The PDK used here is ASAP7 with modified .lib files: the timing, capacitance and power values were changed, while the .lef, .gds and wire RC files are unchanged. All results below are for the modified .lib, and differ from what the original PDK gives.

File: src/rtl/data_sync.sv
// Destination-domain bus synchronizer: syncs a level enable, captures UNSYNC_BUS on its rising edge.
// Latency: capture lands NUM_STAGES edges after BUS_EN is first sampled high; ENABLE_PULSE lasts one cycle.
// Backpressure: a word is held with VALID until READY; a new capture while still held overwrites it and sets sticky OVERRUN.
//
// Ports:
//   CLK, RST             destination clock, synchronous active-high reset
//   UNSYNC_BUS, BUS_EN   source-domain data and level enable (BUS_EN asynchronous to CLK)
//   READY, CLR_OVERRUN   consumer handshake and sticky-flag clear
//   SYNC_BUS, ENABLE_PULSE, VALID, OVERRUN   registered outputs
module data_sync #(
    parameter int NUM_STAGES = 2,
    parameter int BUS_WIDTH  = 8
) (
    input  logic                 CLK,
    input  logic                 RST,
    input  logic [BUS_WIDTH-1:0] UNSYNC_BUS,
    input  logic                 BUS_EN,
    input  logic                 READY,
    input  logic                 CLR_OVERRUN,
    output logic [BUS_WIDTH-1:0] SYNC_BUS,
    output logic                 ENABLE_PULSE,
    output logic                 VALID,
    output logic                 OVERRUN
);

    typedef enum logic [0:0] {
        IDLE = 1'b0,
        HOLD = 1'b1
    } state_t;

    logic [NUM_STAGES-1:0] sync_q, sync_d;
    logic                  en_dly_q, en_dly_d;
    logic [BUS_WIDTH-1:0]  sync_bus_q, sync_bus_d;
    logic                  pulse_q, pulse_d;
    logic                  overrun_q, overrun_d;
    state_t                state_q, state_d;

    logic en_s;
    logic capture;
    logic set_overrun;

    // Only the first stage ever sees the asynchronous BUS_EN.
    assign en_s    = sync_q[NUM_STAGES-1];
    assign capture = en_s & ~en_dly_q;

    // A capture onto a word the consumer has not taken loses that word.
    assign set_overrun = (state_q == HOLD) & capture & ~READY;

    always_comb begin
        sync_d     = {sync_q[NUM_STAGES-2:0], BUS_EN};
        en_dly_d   = en_s;
        sync_bus_d = sync_bus_q;
        pulse_d    = 1'b0;
        state_d    = state_q;
        // Set wins over a simultaneous clear.
        overrun_d  = set_overrun | (overrun_q & ~CLR_OVERRUN);

        if (capture) begin
            sync_bus_d = UNSYNC_BUS;
            pulse_d    = 1'b1;
        end

        case (state_q)
            IDLE: begin
                if (capture) begin
                    state_d = HOLD;
                end
            end
            HOLD: begin
                // A capture keeps us in HOLD whether or not the old word was taken.
                if (!capture && READY) begin
                    state_d = IDLE;
                end
            end
            default: state_d = IDLE;
        endcase

        if (RST) begin
            sync_d     = '0;
            en_dly_d   = 1'b0;
            sync_bus_d = '0;
            pulse_d    = 1'b0;
            overrun_d  = 1'b0;
            state_d    = IDLE;
        end
    end

    always_ff @(posedge CLK) begin
        sync_q     <= sync_d;
        en_dly_q   <= en_dly_d;
        sync_bus_q <= sync_bus_d;
        pulse_q    <= pulse_d;
        overrun_q  <= overrun_d;
        state_q    <= state_d;
    end

    assign SYNC_BUS     = sync_bus_q;
    assign ENABLE_PULSE = pulse_q;
    assign VALID        = (state_q == HOLD);
    assign OVERRUN      = overrun_q;

endmodule
File: config.mk
export PLATFORM = asap7
export DESIGN_NAME = data_sync
export DESIGN_NICKNAME = d
export VERILOG_FILES = /design/src/rtl/data_sync.sv
export SDC_FILE = /design/constraint.sdc
export NUM_CORES = 1
export LEC_CHECK = 0
export ABC_AREA = 1
export BC_NLDM_LIB_FILES = /design/modified/asap7sc7p5t_AO_RVT_FF_nldm_211120.lib /design/modified/asap7sc7p5t_INVBUF_RVT_FF_nldm_220122.lib /design/modified/asap7sc7p5t_OA_RVT_FF_nldm_211120.lib /design/modified/asap7sc7p5t_SIMPLE_RVT_FF_nldm_211120.lib /design/modified/asap7sc7p5t_SEQ_RVT_FF_nldm_220123.lib
export BUFFER_PORTS_ARGS = -buffer_cell BUFx2_ASAP7_75t_R
export CAP_MARGIN = 20
export CORE_MARGIN = 1.5
export CORE_UTILIZATION = 50
export CORNER = BC
export CTS_BUF_LIST = BUFx4_ASAP7_75t_R
export CTS_CLUSTER_DIAMETER = 25
export DETAILED_ROUTE_END_ITERATION = 12
export PLACE_DENSITY = 0.79
export SETUP_SLACK_MARGIN = 30.0
export SYNTH_ARGS = -nofsm -noshare
export SYNTH_HDL_FRONTEND = slang
export SYNTH_SLANG_ARGS = --single-unit
File: constraint.sdc
# times in ps, capacitances in fF
create_clock -name CLK -period 170 [get_ports CLK]
set_input_delay 8.5 -clock CLK [delete_from_list [all_inputs] [get_ports CLK]]
set_output_delay 8.5 -clock CLK [all_outputs]
set_load 1 [all_outputs]
File: asap7_excerpts/config.mk
# Excerpt of asap7/config.mk
# The design's config.mk overrides what is set with ?=.
export DONT_USE_CELLS          = *x1p*_ASAP7* *xp*_ASAP7*
export DONT_USE_CELLS          += SDF* ICG*
export IO_PLACER_H             ?= M4
export IO_PLACER_V             ?= M5
export PLACE_DENSITY ?= 0.60
export MIN_ROUTING_LAYER       ?= M2
export MIN_CLK_ROUTING_LAYER   ?= M4
export MAX_ROUTING_LAYER       ?= M7
File: asap7_excerpts/tech.lef
# Excerpt of asap7/lef/asap7_tech_1x_201209.lef
LAYER M2
  TYPE ROUTING ;
  DIRECTION HORIZONTAL ;
  WIDTH 0.018 ;
  PITCH 0.045 0.036 ;
END M2
LAYER M3
  TYPE ROUTING ;
  DIRECTION VERTICAL ;
  PITCH 0.036 ;
  WIDTH 0.018 ;
END M3
LAYER M4
  TYPE ROUTING ;
  DIRECTION HORIZONTAL ;
  PITCH 0.048 ;
  WIDTH 0.024 ;
END M4
LAYER M5
  TYPE ROUTING ;
  DIRECTION VERTICAL ;
  PITCH 0.048 ;
  WIDTH 0.024 ;
END M5
LAYER M6
  TYPE ROUTING ;
  DIRECTION HORIZONTAL ;
  PITCH 0.064 ;
  WIDTH 0.032 ;
END M6
LAYER M7
  TYPE ROUTING ;
  DIRECTION VERTICAL ;
  PITCH 0.064 ;
  WIDTH 0.032 ;
  TYPE ROUTING ;
  DIRECTION VERTICAL ;
END M7
# Excerpt of asap7/lef/asap7sc7p5t_28_R_1x_220121a.lef
SITE asap7sc7p5t
  CLASS CORE ;
  SIZE 0.054 BY 0.270 ;
END asap7sc7p5t
File: asap7_excerpts/setRC.tcl
# Excerpt of asap7/setRC.tcl
# kohm/um and fF/um, for estimates until the routed wires are extracted.
set_layer_rc -layer M2 -resistance 4.62311E-02 -capacitance 1.84542E-01
set_layer_rc -layer M3 -resistance 3.63251E-02 -capacitance 1.53955E-01
set_layer_rc -layer M4 -resistance 2.03083E-02 -capacitance 1.89434E-01
set_layer_rc -layer M5 -resistance 1.93005E-02 -capacitance 1.71593E-01
set_layer_rc -layer M6 -resistance 1.18619E-02 -capacitance 1.76146E-01
set_layer_rc -layer M7 -resistance 1.25311E-02 -capacitance 1.47030E-01
set_wire_rc -signal -resistance 3.23151E-02 -capacitance 1.73323E-01
set_wire_rc -clock -resistance 5.13971E-02 -capacitance 1.44549E-01
File: asap7_excerpts/modified/cells.lib
/* modified .lib: these are not the original PDK's values */
/* An excerpt, not the whole library; the values are the modified ones that the flow read. It holds,
   for a selection of cell families, the type with the most instances after synthesis of the first
   run. Some cells of the worst setup path after layout of the first run are included. Delay tables
   are given for some arcs of that path, cut to the rows and columns near its slews and loads. The
   other tables are samples, cut to their first index points. All files have the units and
   conditions of the first. Everything else is left out. */
/* /design/modified/asap7sc7p5t_AO_RVT_FF_nldm_211120.lib (modified) */
library (asap7sc7p5t_AO_RVT_FF_nldm_211120) {
  delay_model : table_lookup;
  capacitive_load_unit (1,ff);
  leakage_power_unit : "1pW";
  time_unit : "1ps";
  voltage_unit : "1V";
  nom_voltage : 0.77;
  lu_table_template (delay_template_7x7_x1) {
    variable_1 : input_net_transition;
    variable_2 : total_output_net_capacitance;
  }
  power_lut_template (power_template_7x7_x1) {
    variable_1 : input_transition_time;
    variable_2 : total_output_net_capacitance;
  }
  cell (AOI21x1_ASAP7_75t_R) {
    area : 0.11664;
    leakage_power () {
      value : 83.2164;
    }
    pin (Y) {
      direction : output;
      function : "(!A1 * !B) + (!A2 * !B)";
      timing () {
        related_pin : "A2";
        timing_sense : negative_unate;
        timing_type : combinational;
        cell_rise (delay_template_7x7_x1) {
          index_1 ("5, 10");
          index_2 ("0.36, 0.72, 1.44, 2.88");
          values ( \
            "6.68523, 7.65171, 9.53232, 13.2705", \
            "7.84321, 8.86321, 10.7694, 14.5044" \
          );
        }
      }
      internal_power () {
        related_pin : "B";
        when : "(!A1 * !A2)";
        rise_power (power_template_7x7_x1) {
          index_1 ("5, 10");
          index_2 ("0.36, 0.72, 1.44");
          values ( \
            "0.402752, 0.408682, 0.414844", \
            "0.395974, 0.399264, 0.405067" \
          );
        }
      }
    }
    pin (A1) {
      direction : input;
      capacitance : 1.06622;
    }
    pin (A2) {
      direction : input;
      capacitance : 0.937202;
    }
    pin (B) {
      direction : input;
      capacitance : 1.06779;
    }
  }
}
/* /design/modified/asap7sc7p5t_INVBUF_RVT_FF_nldm_220122.lib (modified) */
library (asap7sc7p5t_INVBUF_RVT_FF_nldm_211120) {
  lu_table_template (delay_template_7x7_x1) {
    variable_1 : input_net_transition;
    variable_2 : total_output_net_capacitance;
  }
  cell (BUFx16f_ASAP7_75t_R) {
    area : 0.32076;
    leakage_power () {
      value : 1376.41;
    }
    pin (Y) {
      direction : output;
      function : "A";
    }
    pin (A) {
      direction : input;
      capacitance : 2.64945;
    }
  }
  cell (BUFx2_ASAP7_75t_R) {
    area : 0.0729;
    pin (Y) {
      direction : output;
      function : "A";
      timing () {
        related_pin : "A";
        timing_sense : positive_unate;
        timing_type : combinational;
        cell_rise (delay_template_7x7_x1) {
          index_1 ("10, 20");
          index_2 ("1.44, 2.88");
          values ( \
            "11.7875, 13.6792", \
            "14.0283, 15.9082" \
          );
        }
      }
    }
    pin (A) {
      direction : input;
      capacitance : 0.588583;
    }
  }
  cell (INVx1_ASAP7_75t_R) {
    area : 0.04374;
    leakage_power () {
      value : 62.6231;
    }
    pin (Y) {
      direction : output;
      function : "!A";
    }
    pin (A) {
      direction : input;
      capacitance : 0.656367;
    }
  }
  cell (INVx8_ASAP7_75t_R) {
    area : 0.1458;
    pin (Y) {
      direction : output;
      function : "!A";
      timing () {
        related_pin : "A";
        timing_sense : negative_unate;
        timing_type : combinational;
        cell_fall (delay_template_7x7_x1) {
          index_1 ("20, 40");
          index_2 ("5.76, 11.52, 23.04");
          values ( \
            "7.99153, 10.9894, 15.6402", \
            "9.85976, 13.9781, 20.1895" \
          );
        }
      }
    }
    pin (A) {
      direction : input;
      capacitance : 4.91653;
    }
  }
}
/* /design/modified/asap7sc7p5t_OA_RVT_FF_nldm_211120.lib (modified) */
library (asap7sc7p5t_OA_RVT_FF_nldm_211120) {
  lu_table_template (delay_template_7x7_x1) {
    variable_1 : input_net_transition;
    variable_2 : total_output_net_capacitance;
  }
  cell (OAI21x1_ASAP7_75t_R) {
    area : 0.11664;
    leakage_power () {
      value : 179.486;
    }
    pin (Y) {
      direction : output;
      function : "(!A1 * !A2) + (!B)";
      timing () {
        related_pin : "A1";
        timing_sense : negative_unate;
        timing_type : combinational;
        cell_rise (delay_template_7x7_x1) {
          index_1 ("5, 10");
          index_2 ("0.72, 1.44");
          values ( \
            "7.85282, 9.82624", \
            "9.40341, 11.3459" \
          );
        }
      }
    }
    pin (A1) {
      direction : input;
      capacitance : 1.47466;
    }
    pin (A2) {
      direction : input;
      capacitance : 1.28391;
    }
    pin (B) {
      direction : input;
      capacitance : 1.64088;
    }
  }
}
/* /design/modified/asap7sc7p5t_SIMPLE_RVT_FF_nldm_211120.lib (modified) */
library (asap7sc7p5t_SIMPLE_RVT_FF_nldm_250407) {
  lu_table_template (delay_template_7x7) {
    variable_1 : input_net_transition;
    variable_2 : total_output_net_capacitance;
  }
  power_lut_template (power_template_7x7) {
    variable_1 : input_transition_time;
    variable_2 : total_output_net_capacitance;
  }
  cell (AND2x2_ASAP7_75t_R) {
    area : 0.08748;
    cell_leakage_power : 182.779;
    leakage_power () {
      value : 182.779;
    }
    pin (Y) {
      direction : output;
      function : "(A * B)";
      timing () {
        related_pin : "A";
        timing_sense : positive_unate;
        timing_type : combinational;
        cell_rise (delay_template_7x7) {
          index_1 ("5, 10");
          index_2 ("1.44, 2.88");
          values ( \
            "16.7122, 19.5738", \
            "17.8277, 20.6866" \
          );
        }
      }
    }
    pin (A) {
      direction : input;
      capacitance : 0.452422;
    }
    pin (B) {
      direction : input;
      capacitance : 0.461609;
    }
  }
  cell (NAND2x1_ASAP7_75t_R) {
    area : 0.08748;
    cell_leakage_power : 114.646;
    leakage_power () {
      value : 114.646;
    }
    pin (Y) {
      direction : output;
      function : "(!A) + (!B)";
      internal_power () {
        related_pin : "B";
        rise_power (power_template_7x7) {
          index_1 ("5, 10");
          index_2 ("0.72, 1.44, 2.88");
          values ( \
            "0.214963, 0.235024, 0.25338", \
            "0.196059, 0.213464, 0.233709" \
          );
        }
      }
    }
    pin (A) {
      direction : input;
      capacitance : 1.28399;
    }
    pin (B) {
      direction : input;
      capacitance : 1.28585;
    }
  }
  cell (NAND2x2_ASAP7_75t_R) {
    area : 0.1458;
    pin (Y) {
      direction : output;
      function : "(!A) + (!B)";
      timing () {
        related_pin : "B";
        timing_sense : negative_unate;
        timing_type : combinational;
        cell_rise (delay_template_7x7) {
          index_1 ("20, 40, 80");
          index_2 ("11.52, 23.04, 46.08");
          values ( \
            "17.9133, 28.8364, 50.5176", \
            "22.7942, 33.7703, 55.4934", \
            "30.463, 43.5586, 65.5434" \
          );
        }
      }
    }
    pin (A) {
      direction : input;
      capacitance : 2.49792;
    }
    pin (B) {
      direction : input;
      capacitance : 2.64389;
    }
  }
  cell (NOR2x1_ASAP7_75t_R) {
    area : 0.08748;
    cell_leakage_power : 78.4427;
    leakage_power () {
      value : 78.4427;
    }
    pin (Y) {
      direction : output;
      function : "(!A * !B)";
      timing () {
        related_pin : "A";
        timing_sense : negative_unate;
        timing_type : combinational;
        cell_rise (delay_template_7x7) {
          index_1 ("5, 10");
          index_2 ("0.72, 1.44, 2.88");
          values ( \
            "5.69748, 7.28375, 10.3863", \
            "6.72087, 8.35777, 11.4758" \
          );
        }
      }
    }
    pin (A) {
      direction : input;
      capacitance : 1.28554;
    }
    pin (B) {
      direction : input;
      capacitance : 1.30294;
    }
  }
}
/* /design/modified/asap7sc7p5t_SEQ_RVT_FF_nldm_220123.lib (modified) */
library (asap7sc7p5t_SEQ_RVT_FF_nldm_220123) {
  lu_table_template (delay_template_7x7) {
    variable_1 : input_net_transition;
    variable_2 : total_output_net_capacitance;
  }
  power_lut_template (passive_power_template_7x1) {
    variable_1 : input_transition_time;
  }
  cell (DFFHQNx1_ASAP7_75t_R) {
    area : 0.2916;
    leakage_power () {
      value : 186.866;
    }
    pin (QN) {
      direction : output;
      function : "IQN";
      timing () {
        related_pin : "CLK";
        timing_sense : non_unate;
        timing_type : rising_edge;
        cell_rise (delay_template_7x7) {
          index_1 ("5, 10, 20, 40");
          index_2 ("5.76, 11.52, 23.04");
          values ( \
            "43.3856, 56.7906, 82.3318", \
            "44.6958, 58.1118, 83.6434", \
            "46.8626, 60.2665, 85.806", \
            "49.9781, 63.3818, 88.9249" \
          );
        }
      }
    }
    pin (CLK) {
      direction : input;
      capacitance : 0.589871;
      internal_power () {
        when : "(!D * !QN)";
        fall_power (passive_power_template_7x1) {
          index_1 ("5, 10");
          values ( \
            "0.883225, 0.876096" \
          );
        }
      }
    }
    pin (D) {
      direction : input;
      capacitance : 0.702125;
    }
    ff (IQN,IQNN) {
      clocked_on : "CLK";
      next_state : "!D";
    }
  }
}
The following results are with the modified .lib, not the original.
-- Cells and area after synthesis of the first run, for the excerpt's cell types
- instances and area (cell type ; number ; area (µm²)):
    DFFHQNx1 ; 14 ; 4.082
    INVx1 ; 12 ; 0.525
    NAND2x1 ; 11 ; 0.962
    AOI21x1 ; 8 ; 0.933
    NOR2x1 ; 5 ; 0.437
    BUFx16f ; 1 ; 0.321
    INVx8 ; 1 ; 0.146
    NAND2x2 ; 1 ; 0.146
    OAI21x1 ; 1 ; 0.117
    AND2x2 ; 1 ; 0.087
    BUFx2 ; 1 ; 0.073
    types not in the excerpt (1) ; 9 ; 1.443
    total ; 65 ; 9.273

-- Cell delays on the worst setup path of the routed design of the first run
Extracted parasitics: loads include the wires, and delays are computed at the effective capacitance, not at the whole load.
- kind: flip-flop to flip-flop
- launch clock arrival: 30.2 ps
- arc by arc (cell type ; arc ; transitions ; input wire delay (ps) ; input slew (ps) ; fanout ; load (fF) ; cell delay (ps) ; output arrival (ps)):
    DFFHQNx1 ; CLK -> QN ; rise -> rise ; 0.0 ; 11.6 ; 2 ; 6.27 ; 46.0 ; 76.2
    INVx8 ; A -> Y ; rise -> fall ; 0.5 ; 38.6 ; 9 ; 16.80 ; 15.9 ; 92.6
    NAND2x2 ; B -> Y ; fall -> rise ; 1.0 ; 23.4 ; 10 ; 13.96 ; 20.5 ; 114.1
    NAND2x1 ; B -> Y ; rise -> fall ; 1.3 ; 35.8 ; 1 ; 1.08 ; 7.2 ; 122.7
    AOI21x1 ; A2 -> Y ; fall -> rise ; 0.1 ; 9.6 ; 1 ; 0.73 ; 8.8 ; 131.5
    BUFx2 ; A -> Y ; rise -> rise ; 0.1 ; 16.9 ; 1 ; 0.79 ; 12.5 ; 144.1
- arrival time: 144.1 ps
- data required time: 194.7 ps
- slack: 50.6 ps

The following results are with the modified .lib, not the original.
==> key figures, run 1 <==
Clock tree
  • Clock-pin slew on the worst setup and hold paths: 12 ps
  • CTS buffer count: 3
  • Root Buffer: BUFx4
  • CTS H-tree lvls: 1
  • TritonCTS clock tree: built
  • Worst-Skew Late Latency: 30 ps
  • Clock tree buffer depth: 2
  • Post-cts resize count: 0
  • Post-CTS Setup Bufs: 0
  • Clk sinks: 14

Cells and area
  • P&R area growth vs syn: 46.2%
  • Antenna diode count: 0
  • Most frequent cells in the layout: 46 x BUFx2, 14 x DFFHQNx1, 12 x INVx1, 11 x NAND2x1, 9 x NAND3x1
  • Layout Nets: 128
  • Register Area: 4.08 um2
  • Share of layout cells above drive strength 1: 0.474
  • Fill count: 86
  • Commonest non-fill, non-tap cell in the layout: BUFx2
  • Footprint of the multi-input gates: 4.13 um2

Logic synthesis
  • Syn_nets: 78
  • Avg Inst Size Synth: 0.143 um2
  • #FFs+latches synth: 14
  • Synth Cell Area: 9.27 um2
  • Synth warn: 1
  • Synth Instances: 65
  • Yosys cell types: 12
  • Sequential share of the synthesized area: 0.440

Critical path
  • Crit path max fanout: 10
  • Crit Path Category: reg2reg
  • R2r worst-path depth: 5
  • Reg2reg end: SYNC_BUS[3]
  • CP Depth: 5
  • Critical path arrival: 144 ps
  • Crit-path slowest cell: DFFHQNx1
  • Startpoint Class: register
  • Crit end category: register
  • Critical path origin: sync_q[1]
  • Worst r2r src: sync_q[1]
  • Worst Path Required: 195 ps
  • CP Cell Sequence: INVx8 > NAND2x2 > NAND2x1 > AOI21x1 > BUFx2
  • Family with the most delay on the worst path: flip-flops
  • R2R Setup Slk: 51 ps
  • Slowest stage delay, CP: 46 ps
  • Critical path buffers and inverters: 2
  • Worst Setup EP: SYNC_BUS[3]

Flow run
  • Max Cap Viol: 0

Route
  • Mean routed wirelength per cell: 1.11 um
  • Routed wire length: 160 um
  • Routed Antenna Nets: 0
  • Routed vias: 671
  • DRT iter0 DRCs: 10
  • Vias/cell: 4.66
  • Initial DRT Pass Iterations: 2
  • DRC viols: 0

Timing
  • Setup TNS: 0 ps
  • Fmax: 8.37 GHz
  • Worst-Margin Slew: 45.2 ps
  • Slew Limit Fails: 0
  • Unrepaired setup endpoints after global routing: no
  • Period Utilization, post-route: 0.702
  • Fin Hold WS: 5.68 ps
  • Final setup fails: 0
  • Rel. slew slack: 0.859
  • Fin crit period: 119 ps
  • Final Hold Viols: 0
  • Layout Skew: 1.11 ps

Global route
  • GRT Overall Usage: 0.0409
  • First-pass GRT wire length: 267 um
  • GR Overflow Total: 0
  • GRT M4 Usage: 0.0211
  • M2 usage: 0.0769
  • Grt peak-use layer: M3
  • M3 GRT Util: 0.0779
  • Largest net degree at the start of global routing: 14
  • Vias in the first global route: 698

Power and ir drop
  • Net Sw Frac: 0.221
  • Clock share of power: 0.340
  • Overall Power: 310 uW
  • Combinational fraction of design power: 0.146
  • PwrDens: 22800 nW/um2
  • Lkg Pwr: 13.7 nW
  • Net switching power: 68.5 uW
  • Reg power frac: 0.514
  • Internal cell power: 241 uW
  • IR Drop Worst-Case VDD: 8.43 mV

Hold path
  • Hold Path Origin: RST
  • Hold WC Path Type: in2reg

Floorplanning
  • # IOs: 24
  • Die width: 7.31 um
  • DIE HEIGHT: 7.31 um
  • Die area: 53.4 um2
  • Core Box Area: 17.3 um2
  • Starting Density: 0.537
  • Row Count: 15

Place
  • DP HPWL: 121 um
  • Gp weighted congestion: 0.463
  • Port bufs: 23

Status
  • Status: completed
[worst register-to-register path, stage delays in order, from the launching register on]
cell,delay (ps)
DFFHQNx1,46
INVx8,16
NAND2x2,22
NAND2x1,9
AOI21x1,9
BUFx2,13
[worst min path at each step]
stage | end | cells past startpoint | slack [ps]
floorplan | VALID | 1 | 6
detailed placement | OVERRUN | 4 | 23
global placement | sync_q[0] | 2 | 24
finish | sync_q[1] | 3 | 6
global route | sync_q[1] | 3 | 7
CTS | sync_q[0] | 3 | 0.5
[routing by layer]
layer / wire length (um) / up-vias
M7: 0 / -
M6: 0 / 0
M5: 11 / 0
M4: 14 / 16
M3: 70 / 35
M2: 62 / 325
M1: - / 295
[stage by stage]
step | std cells | setup WS, ps | util | area [um2]
after global routing | 144 | 46.6 | 0.785 | 13.6
after CTS | 143 | 51.0 | 0.781 | 13.5
after global placement | 117 | 61.9 | 0.667 | 11.5
after detailed placement | 117 | 60.6 | 0.667 | 11.5
after floorplan | 65 | 64.8 | - | 9.27
final | 144 | 50.6 | 0.785 | 13.6
[synth_stat cells, drive strengths merged]
cell type	count	share of area
DFFHQN	14	0.44
INV	13	0.072
NAND2	12	0.12
NAND3	9	0.16
AOI21	8	0.10
NOR2	5	0.047
BUF	2	0.042
AND2	1	0.0094
OAI21	1	0.013
[state kept, by name, indices dropped and copies added (netlist names)]
register / cells
ENABLE_PULSE: 1
OVERRUN: 1
SYNC_BUS: 8
VALID: 1
en_dly_q: 1
sync_q: 2
[final cells by class]
type	instances	share of cell area
Clock inverter	1	0.00430
Tap cell	30	0.0645
Inverter	13	0.0495
Multi-Input combinational cell	36	0.304
Timing Repair Buffer	47	0.254
Sequential cell	14	0.301
Clock buffer	3	0.0226
[power groups by stage]
| stage | logic, mW | registers [mW] | clock network, mW |
|---|---|---|---|
| floorplan | 0.0204 | 0.163 | 0 |
| global placement | 0.0337 | 0.164 | 0 |
| detailed placement | 0.0337 | 0.164 | 0 |
| CTS | 0.0450 | 0.159 | 0.107 |
| global route | 0.0473 | 0.159 | 0.111 |
| finish | 0.0453 | 0.159 | 0.105 |
[timing repair]
action                     CTS  global route
hold buffers                22             1
setup endpoints to repair    0             0
hold endpoints to repair    13             1
[cells by family (layout without fill, tap and decap cells)]
logic type	after synthesis	in the layout	synth area share
buf+inv	15	64	0.115
flops	14	14	0.440
compound gates	9	9	0.113
simple gates	27	27	0.332
Power figures use the tool's default switching activity.
==> run 2: changes to the inputs <==
==> constraint.sdc (replaced) <==
# times in ps, capacitances in fF
create_clock -name CLK -period 120 [get_ports CLK]
set_input_delay 6 -clock CLK [delete_from_list [all_inputs] [get_ports CLK]]
set_output_delay 6 -clock CLK [all_outputs]
set_load 1 [all_outputs]
The following results are with the modified .lib, not the original.
==> key figures, run 2 (synthesis results as in run 1) <==
Cells and area
  • Layout Nets: 135
  • Antenna diode count: 0
  • Fill count: 71
  • Most frequent cells in the layout: 36 x BUFx2, 12 x DFFHQNx1, 12 x BUFx3, 11 x NAND2x1, 9 x NAND3x1
  • P&R area growth vs syn: 60.2%
  • Footprint of the multi-input gates: 4.27 um2
  • Commonest non-fill, non-tap cell in the layout: BUFx2
  • Max reg flops: 8
  • Fin util: 0.860
  • Finished Layout Cells: 151
  • Register Area: 4.11 um2
  • Share of layout cells above drive strength 1: 0.587

Timing
  • Final Hold Viols: 0
  • Final worst setup slack: 27.5 ps
  • Fmax: 10.8 GHz
  • Period Utilization, post-route: 0.771
  • Fin Hold WS: 0.249 ps
  • Worst-Margin Slew: 27.4 ps
  • Final setup fails: 0
  • Unrepaired setup endpoints after global routing: yes
  • Rel. slew slack: 0.914
  • Setup TNS: 0 ps
  • Layout Skew: 1.70 ps
  • Fin crit period: 92.5 ps
  • Slew Limit Fails: 0

Critical path
  • Crit end category: register
  • Critical path arrival: 117 ps
  • Crit path max fanout: 6
  • CP Cell Sequence: INVx8 > BUFx6f > NAND3x1 > AOI21x1
  • Crit Path Category: reg2reg
  • Slowest stage delay, CP: 44 ps
  • Worst Path Required: 145 ps
  • Crit-path slowest cell: DFFHQNx2
  • Startpoint Class: register

Status
  • Status: completed

Clock tree
  • Clock-pin slew on the worst setup and hold paths: 12 ps
  • CTS buffer count: 3
  • CTS H-tree lvls: 1
  • Clk sinks: 14
  • Clock tree buffer depth: 2
  • TritonCTS clock tree: built
  • Root Buffer: BUFx4
  • Worst-Skew Late Latency: 30 ps

Route
  • DRT iter0 DRCs: 5
  • Initial DRT Pass Iterations: 2
  • Mean routed wirelength per cell: 1.46 um
  • Routed vias: 746
  • Routed Antenna Nets: 0
  • Vias/cell: 4.94
  • Routed wire length: 221 um
  • DRC viols: 0

Global route
  • GR Overflow Total: 0
  • Largest net degree at the start of global routing: 9
  • Vias in the first global route: 803
  • First-pass GRT wire length: 342 um
  • GRT Overall Usage: 0.0530

Power and ir drop
  • Clock share of power: 0.357
  • Combinational fraction of design power: 0.169
  • PwrDens: 32100 nW/um2
  • Net switching power: 99.3 uW
  • IR Drop Worst-Case VDD: 11.9 mV
  • Internal cell power: 378 uW
  • Lkg Pwr: 17.4 nW
  • Net Sw Frac: 0.208
  • Reg power frac: 0.475

Flow run
  • Max Cap Viol: 0

Place
  • Dpl ws: 14.6 ps
  • Port bufs: 23
  • DP HPWL: 126 um
  • Gp weighted congestion: 0.472
  • Placed Instances: 118

Floorplanning
  • Starting Density: 0.537
  • Row Count: 15
  • Core Box Area: 17.3 um2
  • Die width: 7.31 um
  • DIE HEIGHT: 7.31 um
  • # IOs: 24
  • Die area: 53.4 um2

Hold path
  • Hold WC Path Type: in2reg
-- run 2: power by group through the flow --
| stage | clock network, mW | logic [mW] | registers, mW |
|---|---|---|---|
| final | 0.170 | 0.0805 | 0.226 |
| after global routing | 0.177 | 0.0834 | 0.226 |
| after CTS | 0.172 | 0.0769 | 0.226 |
| after detailed placement | 0 | 0.0489 | 0.232 |
| after global placement | 0 | 0.0487 | 0.232 |
| after floorplan | 0 | 0.0289 | 0.232 |
-- run 2: worst max-delay path: cells and delay by family (launching register included) --
kind,cells,cell delay [ps]
compound gates,1,9
flops,1,44
buf+inv,2,26
simple gates,1,6
-- run 2: final timing paths --
kind                 startpoint           to  slack, ps  cells past startpoint
setup / recovery      sync_q[1]  SYNC_BUS[1]         28                      4
hold reg to reg       sync_q[0]    sync_q[1]         29                      1
hold / removal    UNSYNC_BUS[3]  SYNC_BUS[3]        0.2                      4
setup reg to reg      sync_q[1]  SYNC_BUS[1]         28                      4
-- run 2: repair_timing --
action | 4_1_cts | 5_1_grt
endpoints found under the setup margin | 11 | 20
setup buffers | 8 | 3
resized for setup | 3 | 11
cloned | 1 | 0
pin swaps | 4 | 7
hold buffers | 17 | 0
endpoints found under the hold margin | 14 | 0
-- run 2: layer usage --
layer  up-vias  track usage  wire, um
M2         376       0.0974        70
M3          44        0.110       113
M1         310            -         -
M4          16       0.0243        20
M7           -            0         0
M6           0            0         0
M5           0       0.0264        17
-- run 2: through the flow --
| step | power, mW | instance area, um2 |
|---|---|---|
| finish | 0.477 | 14.9 |
| global route | 0.487 | 14.9 |
| CTS | 0.474 | 14.4 |
| detailed placement | 0.281 | 11.6 |
| global placement | 0.281 | 11.6 |
| floorplan | 0.261 | 9.29 |
-- run 2: layout make-up --
type	count	share of cell area
inverter	13	0.0530
multi-input combinational	37	0.288
clock buffer	4	0.0275
sequential	14	0.277
tap	30	0.0589
timing repair buffer	53	0.296
==> run 3: changes to the inputs <==
--- a/config.mk
+++ b/config.mk
@@ -10,12 +10,12 @@
 export BUFFER_PORTS_ARGS = -buffer_cell BUFx2_ASAP7_75t_R
 export CAP_MARGIN = 20
 export CORE_MARGIN = 1.5
-export CORE_UTILIZATION = 50
+export CORE_UTILIZATION = 47
 export CORNER = BC
 export CTS_BUF_LIST = BUFx4_ASAP7_75t_R
 export CTS_CLUSTER_DIAMETER = 25
 export DETAILED_ROUTE_END_ITERATION = 12
-export PLACE_DENSITY = 0.79
+export PLACE_DENSITY = 0.78
 export SETUP_SLACK_MARGIN = 30.0
 export SYNTH_ARGS = -nofsm -noshare
 export SYNTH_HDL_FRONTEND = slang
==> constraint.sdc (replaced) <==
# times in ps, capacitances in fF
create_clock -name CLK -period 85 [get_ports CLK]
set_input_delay 4.25 -clock CLK [delete_from_list [all_inputs] [get_ports CLK]]
set_output_delay 4.25 -clock CLK [all_outputs]
set_load 1 [all_outputs]
The following results are with the modified .lib, not the original.
==> key figures, run 3 (synthesis results as in run 1) <==
Status
  • Status: finished, violations left
  • Failing checks: setup timing

Floorplanning
  • Starting Density: 0.485
  • DIE HEIGHT: 7.44 um
  • Die area: 55.4 um2
  • # IOs: 24
  • Row Count: 16
  • Die width: 7.44 um
  • Core Box Area: 19.1 um2

Cells and area
  • Share of layout cells above drive strength 1: 0.632
  • Most frequent cells in the layout: 35 x BUFx2, 30 x BUFx3, 12 x DFFHQNx1, 11 x NAND2x1
  • Register Area: 4.11 um2
  • Footprint of the multi-input gates: 4.27 um2
  • Commonest non-fill, non-tap cell in the layout: BUFx2
  • Fill count: 87
  • P&R area growth vs syn: 74.7%
  • Antenna diode count: 0
  • Finished Layout Cells: 168
  • Layout Nets: 150
  • Max reg flops: 8

Route
  • Routed Antenna Nets: 0
  • Vias/cell: 5.02
  • Routed vias: 843
  • Routed wl M4: 15 um
  • DRT iter0 DRCs: 12
  • Wire length on M2: 80 um
  • Routed wire length: 220 um
  • DRC viols: 0
  • Mean routed wirelength per cell: 1.31 um
  • Initial DRT Pass Iterations: 2
  • M3 wire length: 105 um

Global route
  • GR Overflow Total: 0
  • First-pass GRT wire length: 375 um
  • Largest net degree at the start of global routing: 10
  • Vias in the first global route: 880
  • GRT Overall Usage: 0.0511

Clock tree
  • Clock tree buffer depth: 2
  • CTS H-tree lvls: 1
  • Clock-pin slew on the worst setup and hold paths: 12 ps
  • Worst-Skew Late Latency: 30 ps
  • CTS buffer count: 3
  • TritonCTS clock tree: built
  • Clk sinks: 14
  • Root Buffer: BUFx4

Power and ir drop
  • IR Drop Worst-Case VDD: 13.1 mV
  • PwrDens: 41000 nW/um2
  • Overall Power: 664 uW
  • Lkg Pwr: 20.0 nW

Timing
  • Final worst setup slack: -6.51 ps
  • Setup TNS: -50.0 ps
  • Unrepaired setup endpoints after global routing: yes
  • Rel. slew slack: 0.914
  • Final setup fails: 16
  • Period Utilization, post-route: 1.08
  • Fin Hold WS: 2.14 ps
  • Fmax: 10.9 GHz
  • Fin crit period: 91.5 ps
  • Worst-Margin Slew: 27.5 ps
  • Layout Skew: 1.23 ps
  • Final Hold Viols: 0
  • Slew Limit Fails: 0

Critical path
  • CP Cell Sequence: INVx8 > BUFx6f > NAND3x1 > AOI21x1
  • Crit Path Category: reg2reg
  • Crit-path slowest cell: DFFHQNx2
  • Critical path arrival: 114 ps
  • R2R Setup Slk: -7 ps
  • Critical path buffers and inverters: 2
  • Slowest stage delay, CP: 44 ps
  • Family with the most delay on the worst path: flip-flops
  • Startpoint Class: register
  • Crit end category: register
  • Worst Path Required: 108 ps
  • Crit path max fanout: 4

Place
  • Port bufs: 23
  • Placed Instances: 124
  • Gp weighted congestion: 0.468
  • DP HPWL: 132 um

Hold path
  • Hold WC Path Type: in2reg

Flow run
  • Max Cap Viol: 0
==> run 3: changes by cell type in the layout (fill, tap and decap cells not counted) <==
cell,change
INVx2,+1
BUFx6f,-3
BUFx12f,+1
BUFx2,-1
BUFx3,+18
BUFx4,-1
==> run 3: worst register-to-register path, stage by stage, from the launching register on <==
cell,delay (ps)
DFFHQNx2,44
INVx8,13
BUFx6f,13
NAND3x1,6
AOI21x1,9
==> run 3: timing repair <==
action                                  CTS  global route
cloned                                    1             0
pin swaps                                 1             5
hold buffers                             23             0
resized for setup                        24             0
setup buffers                            10             6
endpoints found under the hold margin    13             0
endpoints found under the setup margin   23            23
==> run 3: worst paths after layout <==
kind | startpoint | cells past startpoint | to
setup reg to reg | sync_q[1] | 4 | SYNC_BUS[0]
hold / removal | READY | 5 | OVERRUN
setup / recovery | sync_q[1] | 4 | SYNC_BUS[0]
hold reg to reg | sync_q[0] | 1 | sync_q[1]
==> run 3: through the flow <==
stage               worst slack [ps]   util  area, um2
global route                   -8.87  0.847       16.2
floorplan                      -15.2      -       9.29
finish                         -6.51  0.847       16.2
global placement               -9.11  0.635       12.1
detailed placement             -10.2  0.635       12.1
CTS                            -5.58  0.819       15.7
==> run 3: metal layers <==
metal  vias to the layer above  global-route usage  share of wire
M7                           -                   0              0
M6                           0                   0              0
M5                           0              0.0309          0.082
M4                          21              0.0188          0.068
M3                          49               0.105           0.48
M2                         433              0.0940           0.36
M1                         340                   -              -
==> run 3: cell type report <==
class	count	area share
repair buffers	68	0.354
multi-input cells	37	0.264
flip-flops and latches	14	0.254
well taps	32	0.0576
inverters	13	0.0486
clock buffers	3	0.0189
clock inverters	1	0.00360
==> run 3: where the power goes <==
group          leakage (nW)  switching, mW  internal, mW
Combinational          16.5         0.0495        0.0826
Sequential             2.95        0.00620         0.314
Clock                 0.544         0.0926         0.120
Total                  20.0          0.148         0.516
